<file path="src/rtl/imem_dmem_arbiter_if.sv">
// Bundle for the fetch port, data port, halt control and unified-memory port of the arbiter.
// The master side is the core plus memory; the slave side is the arbiter.
interface imem_dmem_arbiter_if #(
    parameter int ADDR_W = 8
);
    logic              if_req;
    logic [ADDR_W-1:0] if_addr;
    logic              if_gnt;
    logic              if_valid;
    logic [31:0]       if_rdata;

    logic              d_req;
    logic              d_we;
    logic [1:0]        d_size;
    logic              d_unsigned;
    logic [ADDR_W-1:0] d_addr;
    logic [31:0]       d_wdata;
    logic              d_gnt;
    logic              d_valid;
    logic [31:0]       d_rdata;
    logic              d_err;

    logic              halt;
    logic              resume;
    logic              halted;

    logic              mem_en;
    logic              mem_we;
    logic [3:0]        mem_be;
    logic [ADDR_W-3:0] mem_addr;
    logic [31:0]       mem_wdata;
    logic [31:0]       mem_rdata;

    modport master (
        output if_req, if_addr, d_req, d_we, d_size, d_unsigned, d_addr, d_wdata,
               halt, resume, mem_rdata,
        input  if_gnt, if_valid, if_rdata, d_gnt, d_valid, d_rdata, d_err, halted,
               mem_en, mem_we, mem_be, mem_addr, mem_wdata
    );

    modport slave (
        input  if_req, if_addr, d_req, d_we, d_size, d_unsigned, d_addr, d_wdata,
               halt, resume, mem_rdata,
        output if_gnt, if_valid, if_rdata, d_gnt, d_valid, d_rdata, d_err, halted,
               mem_en, mem_we, mem_be, mem_addr, mem_wdata
    );
endinterface

</file>
<file path="src/rtl/imem_dmem_arbiter.sv">
// Shares one synchronous-read 64x32 memory between instruction fetch and load/store.
// Optional macro ARB_STARVE_GUARD_EN: forces a fetch grant after MAX_D_RUN contended data grants.
module imem_dmem_arbiter #(
    parameter int ADDR_W = 8
`ifdef ARB_STARVE_GUARD_EN
    ,
    parameter int MAX_D_RUN = 4
`endif
) (
    input  logic               clk,
    input  logic               rst,
    imem_dmem_arbiter_if.slave bus
);
    typedef enum logic [1:0] {
        IDLE   = 2'd0,
        RSP_IF = 2'd1,
        RSP_D  = 2'd2
    } state_t;

    state_t      r_state;
    state_t      w_state_nxt;
    logic        r_halted;
    logic [1:0]  r_size;
    logic [1:0]  r_off;
    logic        r_unsigned;
    logic        r_we;
    logic        r_err;
    logic        w_if_gnt;
    logic        w_d_gnt;
    logic        w_force_if;
    logic        w_misaligned;
    logic        w_is_byte;
    logic        w_is_half;
    logic [1:0]  w_off;

    function automatic logic [31:0] fmt_load(input logic [31:0] word, input logic [1:0] size,
                                             input logic [1:0] off, input logic uns);
        logic [31:0] sh;
        sh = word >> {off, 3'b000};
        case (size)
            2'b00:   fmt_load = {{24{~uns & sh[7]}}, sh[7:0]};
            2'b01:   fmt_load = {{16{~uns & sh[15]}}, sh[15:0]};
            default: fmt_load = word;
        endcase
    endfunction

    assign w_off        = bus.d_addr[1:0];
    assign w_is_byte    = (bus.d_size == 2'b00);
    assign w_is_half    = (bus.d_size == 2'b01);
    assign w_misaligned = (w_is_half && w_off[0]) ||
                          (!w_is_byte && !w_is_half && (w_off != 2'b00));

`ifdef ARB_STARVE_GUARD_EN
    localparam int RUN_W = $clog2(MAX_D_RUN + 1);
    logic [RUN_W-1:0] r_d_run;

    assign w_force_if = (r_d_run == RUN_W'(MAX_D_RUN));

    // Counts data grants that made a live fetch wait.
    always_ff @(posedge clk or posedge rst) begin
        if (rst) begin
            r_d_run <= '0;
        end else if (w_if_gnt) begin
            r_d_run <= '0;
        end else if (w_d_gnt && bus.if_req && !r_halted) begin
            r_d_run <= r_d_run + RUN_W'(1);
        end
    end
`else
    assign w_force_if = 1'b0;
`endif

    // Grants are suppressed while reset is held so every output reads zero.
    assign w_if_gnt   = !rst && bus.if_req && !r_halted && (!bus.d_req || w_force_if);
    assign w_d_gnt    = !rst && bus.d_req && !w_if_gnt;
    assign bus.if_gnt = w_if_gnt;
    assign bus.d_gnt  = w_d_gnt;
    assign bus.halted = r_halted;

    // Memory port driven straight from the winner; a misaligned data grant burns the slot.
    always_comb begin
        bus.mem_en    = 1'b0;
        bus.mem_we    = 1'b0;
        bus.mem_be    = 4'b0000;
        bus.mem_addr  = '0;
        bus.mem_wdata = 32'h0000_0000;
        if (w_if_gnt) begin
            bus.mem_en   = 1'b1;
            bus.mem_be   = 4'b1111;
            bus.mem_addr = bus.if_addr[ADDR_W-1:2];
        end else if (w_d_gnt && !w_misaligned) begin
            bus.mem_en   = 1'b1;
            bus.mem_we   = bus.d_we;
            bus.mem_addr = bus.d_addr[ADDR_W-1:2];
            if (bus.d_we) begin
                case (bus.d_size)
                    2'b00: begin
                        bus.mem_be    = 4'b0001 << w_off;
                        bus.mem_wdata = {4{bus.d_wdata[7:0]}};
                    end
                    2'b01: begin
                        bus.mem_be    = 4'b0011 << w_off;
                        bus.mem_wdata = {2{bus.d_wdata[15:0]}};
                    end
                    default: begin
                        bus.mem_be    = 4'b1111;
                        bus.mem_wdata = bus.d_wdata;
                    end
                endcase
            end else begin
                bus.mem_be = 4'b1111;
            end
        end else begin
            bus.mem_en = 1'b0;
        end
    end

    // Next response owed follows this cycle's grant; response pulses decode the current state.
    always_comb begin
        w_state_nxt  = IDLE;
        bus.if_valid = 1'b0;
        bus.if_rdata = 32'h0000_0000;
        bus.d_valid  = 1'b0;
        bus.d_err    = 1'b0;
        bus.d_rdata  = 32'h0000_0000;
        if (w_if_gnt) begin
            w_state_nxt = RSP_IF;
        end else if (w_d_gnt) begin
            w_state_nxt = RSP_D;
        end else begin
            w_state_nxt = IDLE;
        end
        case (r_state)
            RSP_IF: begin
                bus.if_valid = 1'b1;
                bus.if_rdata = bus.mem_rdata;
            end
            RSP_D: begin
                bus.d_valid = 1'b1;
                bus.d_err   = r_err;
                bus.d_rdata = (r_err || r_we) ? 32'h0000_0000
                                              : fmt_load(bus.mem_rdata, r_size, r_off, r_unsigned);
            end
            default: begin
                bus.if_valid = 1'b0;
            end
        endcase
    end

    // State register and halt flag; resume beats a coincident halt.
    always_ff @(posedge clk or posedge rst) begin
        if (rst) begin
            r_state  <= IDLE;
            r_halted <= 1'b0;
        end else begin
            r_state <= w_state_nxt;
            if (bus.resume) begin
                r_halted <= 1'b0;
            end else if (bus.halt) begin
                r_halted <= 1'b1;
            end
        end
    end

    // Data request attributes kept for formatting the response a cycle later.
    always_ff @(posedge clk or posedge rst) begin
        if (rst) begin
            r_size     <= 2'b00;
            r_off      <= 2'b00;
            r_unsigned <= 1'b0;
            r_we       <= 1'b0;
            r_err      <= 1'b0;
        end else if (w_d_gnt) begin
            r_size     <= bus.d_size;
            r_off      <= w_off;
            r_unsigned <= bus.d_unsigned;
            r_we       <= bus.d_we;
            r_err      <= w_misaligned;
        end
    end
endmodule

</file>
<file path="src/flat_wrapper.sv">
// flat-port wrapper written by rule: the top's interface ports become plain ports
module imem_dmem_arbiter_flat 
#(
    parameter int ADDR_W = 8

)
  (clk, rst, bus_if_req, bus_if_addr, bus_d_req, bus_d_we, bus_d_size, bus_d_unsigned, bus_d_addr, bus_d_wdata, bus_halt, bus_resume, bus_mem_rdata, bus_if_gnt, bus_if_valid, bus_if_rdata, bus_d_gnt, bus_d_valid, bus_d_rdata, bus_d_err, bus_halted, bus_mem_en, bus_mem_we, bus_mem_be, bus_mem_addr, bus_mem_wdata);
  imem_dmem_arbiter_if #(.ADDR_W(ADDR_W)) bus_i ();
  input  logic clk;
  input  logic rst;
  input wire logic [$bits(bus_i.if_req)-1:0] bus_if_req;
  input wire logic [$bits(bus_i.if_addr)-1:0] bus_if_addr;
  input wire logic [$bits(bus_i.d_req)-1:0] bus_d_req;
  input wire logic [$bits(bus_i.d_we)-1:0] bus_d_we;
  input wire logic [$bits(bus_i.d_size)-1:0] bus_d_size;
  input wire logic [$bits(bus_i.d_unsigned)-1:0] bus_d_unsigned;
  input wire logic [$bits(bus_i.d_addr)-1:0] bus_d_addr;
  input wire logic [$bits(bus_i.d_wdata)-1:0] bus_d_wdata;
  input wire logic [$bits(bus_i.halt)-1:0] bus_halt;
  input wire logic [$bits(bus_i.resume)-1:0] bus_resume;
  input wire logic [$bits(bus_i.mem_rdata)-1:0] bus_mem_rdata;
  output wire logic [$bits(bus_i.if_gnt)-1:0] bus_if_gnt;
  output wire logic [$bits(bus_i.if_valid)-1:0] bus_if_valid;
  output wire logic [$bits(bus_i.if_rdata)-1:0] bus_if_rdata;
  output wire logic [$bits(bus_i.d_gnt)-1:0] bus_d_gnt;
  output wire logic [$bits(bus_i.d_valid)-1:0] bus_d_valid;
  output wire logic [$bits(bus_i.d_rdata)-1:0] bus_d_rdata;
  output wire logic [$bits(bus_i.d_err)-1:0] bus_d_err;
  output wire logic [$bits(bus_i.halted)-1:0] bus_halted;
  output wire logic [$bits(bus_i.mem_en)-1:0] bus_mem_en;
  output wire logic [$bits(bus_i.mem_we)-1:0] bus_mem_we;
  output wire logic [$bits(bus_i.mem_be)-1:0] bus_mem_be;
  output wire logic [$bits(bus_i.mem_addr)-1:0] bus_mem_addr;
  output wire logic [$bits(bus_i.mem_wdata)-1:0] bus_mem_wdata;
  assign bus_i.if_req = bus_if_req;
  assign bus_i.if_addr = bus_if_addr;
  assign bus_i.d_req = bus_d_req;
  assign bus_i.d_we = bus_d_we;
  assign bus_i.d_size = bus_d_size;
  assign bus_i.d_unsigned = bus_d_unsigned;
  assign bus_i.d_addr = bus_d_addr;
  assign bus_i.d_wdata = bus_d_wdata;
  assign bus_i.halt = bus_halt;
  assign bus_i.resume = bus_resume;
  assign bus_i.mem_rdata = bus_mem_rdata;
  assign bus_if_gnt = bus_i.if_gnt;
  assign bus_if_valid = bus_i.if_valid;
  assign bus_if_rdata = bus_i.if_rdata;
  assign bus_d_gnt = bus_i.d_gnt;
  assign bus_d_valid = bus_i.d_valid;
  assign bus_d_rdata = bus_i.d_rdata;
  assign bus_d_err = bus_i.d_err;
  assign bus_halted = bus_i.halted;
  assign bus_mem_en = bus_i.mem_en;
  assign bus_mem_we = bus_i.mem_we;
  assign bus_mem_be = bus_i.mem_be;
  assign bus_mem_addr = bus_i.mem_addr;
  assign bus_mem_wdata = bus_i.mem_wdata;
  imem_dmem_arbiter #(.ADDR_W(ADDR_W)) u_core (.clk(clk), .rst(rst), .bus(bus_i));
endmodule
</file>
<file path="config.mk">
export PLATFORM = ihp-sg13g2
export DESIGN_NAME = imem_dmem_arbiter_flat
export DESIGN_NICKNAME = d
export VERILOG_FILES = /design/src/rtl/imem_dmem_arbiter_if.sv /design/src/rtl/imem_dmem_arbiter.sv /design/src/flat_wrapper.sv
export SDC_FILE = /design/constraint.sdc
export NUM_CORES = 1
export LEC_CHECK = 0
export BUFFER_PORTS_ARGS = -buffer_cell sg13g2_buf_4
export CAP_MARGIN = 0
export CORE_MARGIN = 20
export CORE_UTILIZATION = 40
export CTS_BUF_LIST = sg13g2_buf_8
export DETAILED_ROUTE_END_ITERATION = 10
export PLACE_DENSITY = 0.83
export SYNTH_ARGS = -nofsm -noshare
export SYNTH_HDL_FRONTEND = slang
export SYNTH_SLANG_ARGS = --single-unit
export TNS_END_PERCENT = 20
</file>
<file path="constraint.sdc">
create_clock -name clk -period 1.65 [get_ports clk]
set_input_delay 0.495 -clock clk [delete_from_list [all_inputs] [get_ports clk]]
set_output_delay 0.495 -clock clk [all_outputs]
set_load 0.005 [all_outputs]
</file>
# Word level (Yosys, flattened, before mapping)

Cells that the tools add are included.

Bits in registers: 10
Output and inout bits: 114
Input bits: 90
Logic and storage cells: 64

Reduce and logical (&&, ||, !) cells: 22
Mux-type cells: 25
Eq/ne operators: 4
Bitwise operators: 3
Shift-type cells: 3

Operator list:

| kind                                                                  | count |
|---|---|
| 32-bit 2-to-1 mux                                                     | 6 |
| 32-bit one-hot mux with 2 select lines                                | 2 |
| 32-bit by 5-bit >> shifter with 16-bit output                         | 1 |
| 4-bit 2-to-1 mux                                                      | 3 |
| 6-bit 2-to-1 mux                                                      | 2 |
| 1-bit logical AND                                                     | 9 |
| 1-bit 2-to-1 mux                                                      | 9 |
| 4-bit one-hot mux with 2 select lines                                 | 1 |
| 1-bit logical NOT                                                     | 7 |
| 2-bit by 1-bit equality test with 1-bit output, second input constant | 3 |
| 2-bit logical NOT                                                     | 2 |
| 2-bit 2-to-1 mux                                                      | 2 |
| 2-bit nonzero test                                                    | 2 |
| 1-bit by 2-bit << shifter with 4-bit output, first input constant     | 1 |
| 2-bit by 2-bit << shifter with 4-bit output, first input constant     | 1 |
| 1-bit bitwise AND                                                     | 2 |
| 2-bit equality test, second input constant                            | 1 |
| 1-bit logical OR                                                      | 2 |
| 1-bit inverter                                                        | 1 |

# Depth between registers and ports, before layout

Gate-level depths: netlist of the first run.

Depth after elaboration: 9
Depth in mapped cells: 8
Mapped depth without buffers: 6

# Worst setup path before layout of the first run

Ideal clock, no wire load.

Kind: input-to-output
From: in rst
To: out bus_mem_wdata[11]
Stages: 7
Buffers on the path: 2
Path slack: -66 ps
Data arrival time: 1221 ps
Required time: 1155 ps
Cell sequence: inv_1 nand2_1 inv_1 nand3_1 buf_2 buf_2 a21oi_1

Longest elaborated chain between the ends: 9
Elaborated cells between the ends (all ways): 10
Classes of those cells: mux (2); reduce/logical (8)

Ends and longest elaborated chain:

| what                           | line                                             | text |
|---|---|---|
| from (decl)                    | flat_wrapper.sv:10                               | `input logic rst;` |
| 1-bit logical NOT (*)          | imem_dmem_arbiter.sv:74, imem_dmem_arbiter.sv:75 |  |
| 1-bit logical AND (3 in a row) | imem_dmem_arbiter.sv:74                          | `assign w_if_gnt = !rst && bus.if_req && !r_halted && (!bus.d_req \|\| w_force_if);` |
| 1-bit logical NOT              | imem_dmem_arbiter.sv:75                          | `assign w_d_gnt = !rst && bus.d_req && !w_if_gnt;` |
| 1-bit logical AND              | imem_dmem_arbiter.sv:75                          |  |
| 1-bit logical AND              | imem_dmem_arbiter.sv:91                          | `end else if (w_d_gnt && !w_misaligned) begin` |
| 32-bit 2-to-1 mux              | imem_dmem_arbiter.sv:91                          |  |
| 32-bit 2-to-1 mux (*)          | imem_dmem_arbiter.sv:87                          | `if (w_if_gnt) begin` |
| to (decl)                      | flat_wrapper.sv:34                               | `output wire logic [$bits(bus_i.mem_wdata)-1:0] bus_mem_wdata;` |

Mark *: on every way between the ends. The rest lies on a longest branch, timed or not.

# Worst setup path in the final report of the first run

From: in bus_d_addr[1]
To: out bus_mem_wdata[8]

Longest elaborated chain between the ends: 7

Ends and longest elaborated chain:

| what               | line                    | text |
|---|---|---|
| from (decl)        | flat_wrapper.sv:17      | `input wire logic [$bits(bus_i.d_addr)-1:0] bus_d_addr;` |
| 2-bit nonzero test | imem_dmem_arbiter.sv:51 | `(!w_is_byte && !w_is_half && (w_off != 2'b00));` |
| 1-bit logical AND  | imem_dmem_arbiter.sv:51 |  |
| 1-bit logical OR   | imem_dmem_arbiter.sv:50 | `assign w_misaligned = (w_is_half && w_off[0]) \|\|` |
| 1-bit logical NOT  | imem_dmem_arbiter.sv:91 |  |
| 1-bit logical AND  | imem_dmem_arbiter.sv:91 |  |
| 32-bit 2-to-1 mux  | imem_dmem_arbiter.sv:91 |  |
| 32-bit 2-to-1 mux  | imem_dmem_arbiter.sv:87 |  |

No other way between the ends.

==> out/metrics.yaml, run 1 <==
outcome:
  outcome: "finished with violations"
  violations: "negative setup slack"
global_routing:
  antenna_found_initial: 0
  grt_usage_pct: 11.5
  grt_pass1_wl_um: 25400
  grt_max_degree: 9
  grt_pass1_vias: 3558
  grt-ovfl-total: 0
placement:
  gp_congestion: 0.639
  port-buffer-count: 201
  placed_cell_area_um2: 7300
  dp_slack_ns: -0.183
  hpwlAfterDp_um: 14700
worst_setup_path:
  r2r_setup_slack_ns: 0.84
  slowest_delay_ns: 0.18
  rr_startpoint: "u_core.r_size[1]$_DFFE_PP0P_"
  cpMostUsedCell: "buf_4"
  critPathArrivalTime_ns: 1.44
  path_class: "input port to output port"
  path_cells: "buf_16, or2_1, a22oi_1, nand3_1, buf_8, buf_4, a21oi_1, buf_4"
  worst_setup_path_start_kind: "input port"
  worst-path-buf-inv: 4
  crit_fanout: 7
  worst_ep_required_time_ns: 1.15
  r2r_cells: 3
  critPathSlowestCell: "nand3_1"
  cp_top_family: "buffers and inverters"
  critPathCaptureType: "output port"
  r2r_end: "u_core.r_size[1]$_DFFE_PP0P_"
floorplan:
  initial_utilization_pct: 42.5
  tap_cells: 0
  die_h_um: 140
  rows: 25
  fp.coreArea_um2: 9390
  die_w_um: 140
  top_level_ports: 204
  die-area_um2: 19600
logic_synthesis:
  synth_nets: 474
  synth_ff_type: "dfrbpq_1"
  ys_seq_area_share_pct: 12.3
  muxShareOfSynthArea_pct: 6.37
  synth_compound_area_share_pct: 28.1
  synthXorXnorAreaFrac_pct: 0.364
  syn_avg_cell_area_um2: 10.4
  synth_top_area_share_pct: 13.1
  synthCells: 384
  synthSimpleGateAreaFrac_pct: 41.8
  yosysMostFrequentCell: "nand2_1"
  ys_types: 25
  synth_largest_area_cell: "nand2_1"
  yosysWarnings: 1
  yosys-top-cells-area: "nand2_1 13%, dfrbpq_1 12%, a21oi_1 12%, and2_1 12%, a221oi_1 8.4%"
  synthTopCellsByCount: "72 x nand2_1, 53 x a21oi_1, 51 x and2_1, 30 x o21ai_1, 24 x nor2b_1"
  synth_comb_area_leader: "simple AND/OR/NAND/NOR gates"
  netlist_area_um2: 3990
  ys_seq_elements: 10
detailed_routing:
  drc_errors: 0
  drt_iter0_drc: 258
  antenna_left: 0
  firstDrtPassIters: 4
  drt-wirelength-per-cell_um: 28.8
  vias: 3711
  wl_um: 18500
  vias_per_cell: 5.78
clocking:
  clock_sinks: 10
  cts_max_path_buffers: 2
  worstSkewPairLatency_ns: 0.12
  htreeDepth: 1
  cts_made_buffers: 3
  cts_tree: "done"
  clockRootBuffer: "buf_8"
  path_clk_slew_ns: 0.02
min_path:
  hp-class: "flop to flop"
  hold_path_startpoint: "u_core.r_err$_DFFE_PP0P_"
  hold_end: "u_core.r_err$_DFFE_PP0P_"
  hold_path_depth: 2
sta:
  maxSlewHeadroom_pct: 86.1
  layout_setup_ws_ns: -0.288
  post-route-min-period_ns: 1.94
  drv_fanout: 0
  setup_tns_ns: -9.65
  worst_clock_skew_ns: 0.0000220
  finalMaxSlewViolations: 0
  fmax_mhz: 516
  worst_pin_slew_ns: 0.349
  hold_viol: 0
  fin_crit_sh_pct: 117
  rsz0062_at_grt: "yes"
  setup_viol: 69
pwr:
  peakVddDrop_v: 0.00147
  power.density_nw_per_um2: 170
  p_leak_uw: 0.193
finish:
  final_area_um2: 7900
  syn2layout_area_growth_pct: 98.2
  nFillCells: 365
  nets: 734
  num_antenna_cells: 0
  drive_above_1_share_pct: 42.2
flow_run:
  drv_cap: 0
## cell families after synthesis
family          count (synthesis)
mux                            14
xor+xnor                        1
flops                          10
buf+inv                        53
compound gates                109
simple gates                  197
## layout make-up
type                            instances  area [µm²]  share of cell area [%]
Sequential cell                        10         494                    6.25
Timing Repair Buffer                  289        4000                    50.7
Multi-Input combinational cell        321        3210                    40.7
Clock buffer                            3        70.8                   0.896
Inverter                               19         118                    1.49
## worst max-delay path by stage
stage / end / depth (start not counted) / startpoint / slack (ns)
floorplan: bus_mem_wdata[11] / 7 / rst / 0.04
global placement: bus_mem_wdata[10] / 8 / bus_d_addr[0] / -0.15
detailed placement: bus_mem_wdata[31] / 8 / bus_d_addr[0] / -0.18
CTS: bus_mem_wdata[10] / 8 / bus_d_addr[0] / -0.14
global route: bus_mem_wdata[8] / 8 / bus_d_addr[1] / -0.31
finish: bus_mem_wdata[8] / 8 / bus_d_addr[1] / -0.29
## timing repair
item / 4_1_cts / 5_1_grt
resized for setup: 30 / 38
endpoints found under the setup margin: 71 / 74
setup buffers: 7 / 1
hold buffers: 0 / 0
pin swaps: 5 / 5
## flip-flops by register name (all words and copies together), names as in the netlist
register	flops
u_core.bus.halted	1
u_core.r_err	1
u_core.r_off	2
u_core.r_size	2
u_core.r_state	2
u_core.r_unsigned	1
u_core.r_we	1
## metal layers
metal	track usage, %	up-vias	wire length (µm)
Metal5	0	-	0
Metal4	0	0	813
Metal2	26.7	1728	8580
Metal3	20.0	147	9070
Metal1	-	1836	-
## report_power, final
part	switching, µW	internal (µW)
Clock	54.8	133
Combinational	358	412
Sequential	22.1	360
## metrics by stage
stage | util [%] | hold slack, ns | cells | total power, µW
6_report | 84.1 | 0.309 | 642 | 1340
2_1_floorplan | - | 0.281 | 384 | 718
4_1_cts | 81.2 | 0.311 | 641 | 1290
3_5_place_dp | 77.8 | 0.305 | 631 | 1060
3_3_place_gp | 77.8 | 0.302 | 631 | 1050
5_1_grt | 84.1 | 0.320 | 642 | 1400
## cells in the final DEF, fill, tap and decap left out, types with 17 or more instances in the layout
cell,count
a21oi_1,30
buf_1,59
buf_8,21
a21oi_2,23
o21ai_1,30
buf_4,199
nor2b_1,23
and2_1,50
nand2_1,69
a221oi_1,23
inv_1,17
## worst reg2reg max path, stage delays in order (launching register included)
cell and delay [ns]:
dfrbpq_1 0.27, buf_1 0.19, inv_1 0.12, o21ai_1 0.10
Note: power is estimated with default switching activity, not from simulation.
==> run 2, diff against run 1 <==
Settings changed: CELL_PAD_IN_SITES_DETAIL_PLACEMENT from default to 1, CELL_PAD_IN_SITES_GLOBAL_PLACEMENT from default to 1, CORE_UTILIZATION 40 to 26, PLACE_DENSITY 0.83 to 0.82.
==> out/metrics.yaml, run 2 (synthesized netlist as in run 1, its figures left out) <==
placement:
  gp_congestion: 0.640
  hpwlAfterDp_um: 17700
  port-buffer-count: 201
  placed_cell_area_um2: 7360
detailed_routing:
  firstDrtPassIters: 4
  vias_per_cell: 5.62
  wl_um: 20000
  metal2_length_um: 9580
  antenna_left: 0
  drt-wirelength-per-cell_um: 30.8
  dr_wl_metal4_um: 657
  drt_iter0_drc: 280
  vias: 3646
  drc_errors: 0
  wl_metal3_um: 9730
  dr.max_layer_used: "Metal5"
finish:
  drive_above_1_share_pct: 39.9
  layout_commonest_cell: "buf_4"
  final_area_um2: 7750
  layout_common_cells: "198 x buf_4, 69 x nand2_1, 63 x buf_1, 50 x and2_1, 45 x a21oi_1"
  syn2layout_area_growth_pct: 94.5
  nFillCells: 1148
  multi_input_area_um2: 3130
  reg.largest.list: "u_core.r_off: 2 flops, u_core.r_size: 2 flops, u_core.r_state: 2 flops"
  nets: 741
  fin_util_pct: 52.0
  num_antenna_cells: 0
  ff_latch_area_um2: 494
global_routing:
  grt_usage_pct: 9.68
  grt-ovfl-total: 0
  grt_pass1_wl_um: 29200
  antenna_found_initial: 0
  grt_max_degree: 9
  grt_pass1_vias: 3816
sta:
  whs_ns: 0.323
  layout_setup_ws_ns: -0.166
  post-route-min-period_ns: 1.82
  worst_pin_slew_ns: 0.207
  fin_crit_sh_pct: 110
  maxSlewHeadroom_pct: 91.7
  hold_viol: 0
  finalMaxSlewViolations: 0
  fmax_mhz: 551
  drv_fanout: 0
  setup_tns_ns: -7.62
  rsz0062_at_grt: "yes"
  setup_viol: 68
  worst_clock_skew_ns: 0.000108
floorplan:
  rows: 32
  fp.coreArea_um2: 14900
  initial_utilization_pct: 26.7
  die_w_um: 164
  die_h_um: 164
  die-area_um2: 26800
  top_level_ports: 204
  tap_cells: 0
min_path:
  hp-class: "flop to flop"
worst_setup_path:
  slowest_delay_ns: 0.13
  crit_fanout: 3
  path_class: "input port to output port"
  critPathArrivalTime_ns: 1.32
  worst_setup_path_start_kind: "input port"
  critPathCaptureType: "output port"
  cpMostUsedCell: "buf_1"
  critPathSlowestCell: "buf_1"
  path_cells: "buf_8, or2_1, a22oi_1, buf_1, nand2_2, buf_1, o21ai_1, buf_4"
  worst_ep_required_time_ns: 1.15
outcome:
  violations: "negative setup slack"
  outcome: "finished with violations"
clocking:
  htreeDepth: 1
  cts_made_buffers: 3
  cts_tree: "done"
  path_clk_slew_ns: 0.02
  worstSkewPairLatency_ns: 0.12
  clockRootBuffer: "buf_8"
  cts_max_path_buffers: 2
  clock_sinks: 10
  holdBufCountCts: 0
pwr:
  p_int_uw: 895
  power_uw: 1330
  power.density_nw_per_um2: 172
  sequentialPowerShare_pct: 28.6
  power_frac_clock_pct: 14.1
  p_leak_uw: 0.454
  switching_power_uw: 437
  comb_power_share_pct: 57.4
  switching_share_pct: 32.8
  peakVddDrop_v: 0.00283
flow_run:
  drv_cap: 0
[run 2: per-stage QoR]
| stage | std cells | setup slack (ns) |
|---|---|---|
| after floorplan | 384 | 0.0404 |
| after global placement | 638 | -0.152 |
| after detailed placement | 639 | -0.216 |
| after CTS | 649 | -0.168 |
| after global routing | 649 | -0.266 |
| final | 649 | -0.166 |
[run 2: layer usage]
metal	vias up	global-route usage, %
Metal1	1848	-
Metal2	1690	23.6
Metal3	104	16.0
Metal4	4	0.0343
Metal5	-	0
[run 2: repair_timing]
action	CTS	global route
gates resized for setup	37	7
pin swaps	14	2
endpoints found under the setup margin	76	76
setup buffers	7	0
[run 2: critical path, delay by kind of cell]
kind / cells / cell delay [ns]
buffers and inverters: 4 / 0.41
AO/OA/AOI/OAI: 2 / 0.24
AND/OR/NAND/NOR: 2 / 0.19
[run 2: worst paths after layout]
| kind | slack, ns | startpoint | to | depth (start not counted) |
|---|---|---|---|---|
| hold / removal | 0.32 | u_core.bus.halted$_DFFE_PP0P_ | u_core.bus.halted$_DFFE_PP0P_ | 2 |
| max in group asynchronous | 0.71 | rst | u_core.r_size[0]$_DFFE_PP0P_ | 4 |
| setup reg to reg | 0.72 | u_core.r_size[1]$_DFFE_PP0P_ | u_core.r_size[1]$_DFFE_PP0P_ | 4 |
| setup / recovery | -0.17 | bus_d_addr[0] | bus_mem_be[0] | 8 |
| min in group asynchronous | 0.67 | rst | u_core.r_state[0]$_DFF_PP0_ | 3 |
| hold reg to reg | 0.32 | u_core.bus.halted$_DFFE_PP0P_ | u_core.bus.halted$_DFFE_PP0P_ | 2 |
[run 2: layout make-up]
cell class,instances,share of cell area (%)
repair buffers,296,50.9
inverters,19,1.43
multi-input cells,321,40.4
flip-flops and latches,10,6.36
clock buffers,3,0.912
[run 2: power by group through the flow]
stage          Clock, µW  Combinational [µW]  Sequential, µW
4_1_cts              191                 757             380
6_report             188                 764             381
5_1_grt              200                 830             385
2_1_floorplan          0                 348             370
3_3_place_gp           0                 675             379
3_5_place_dp           0                 711             381
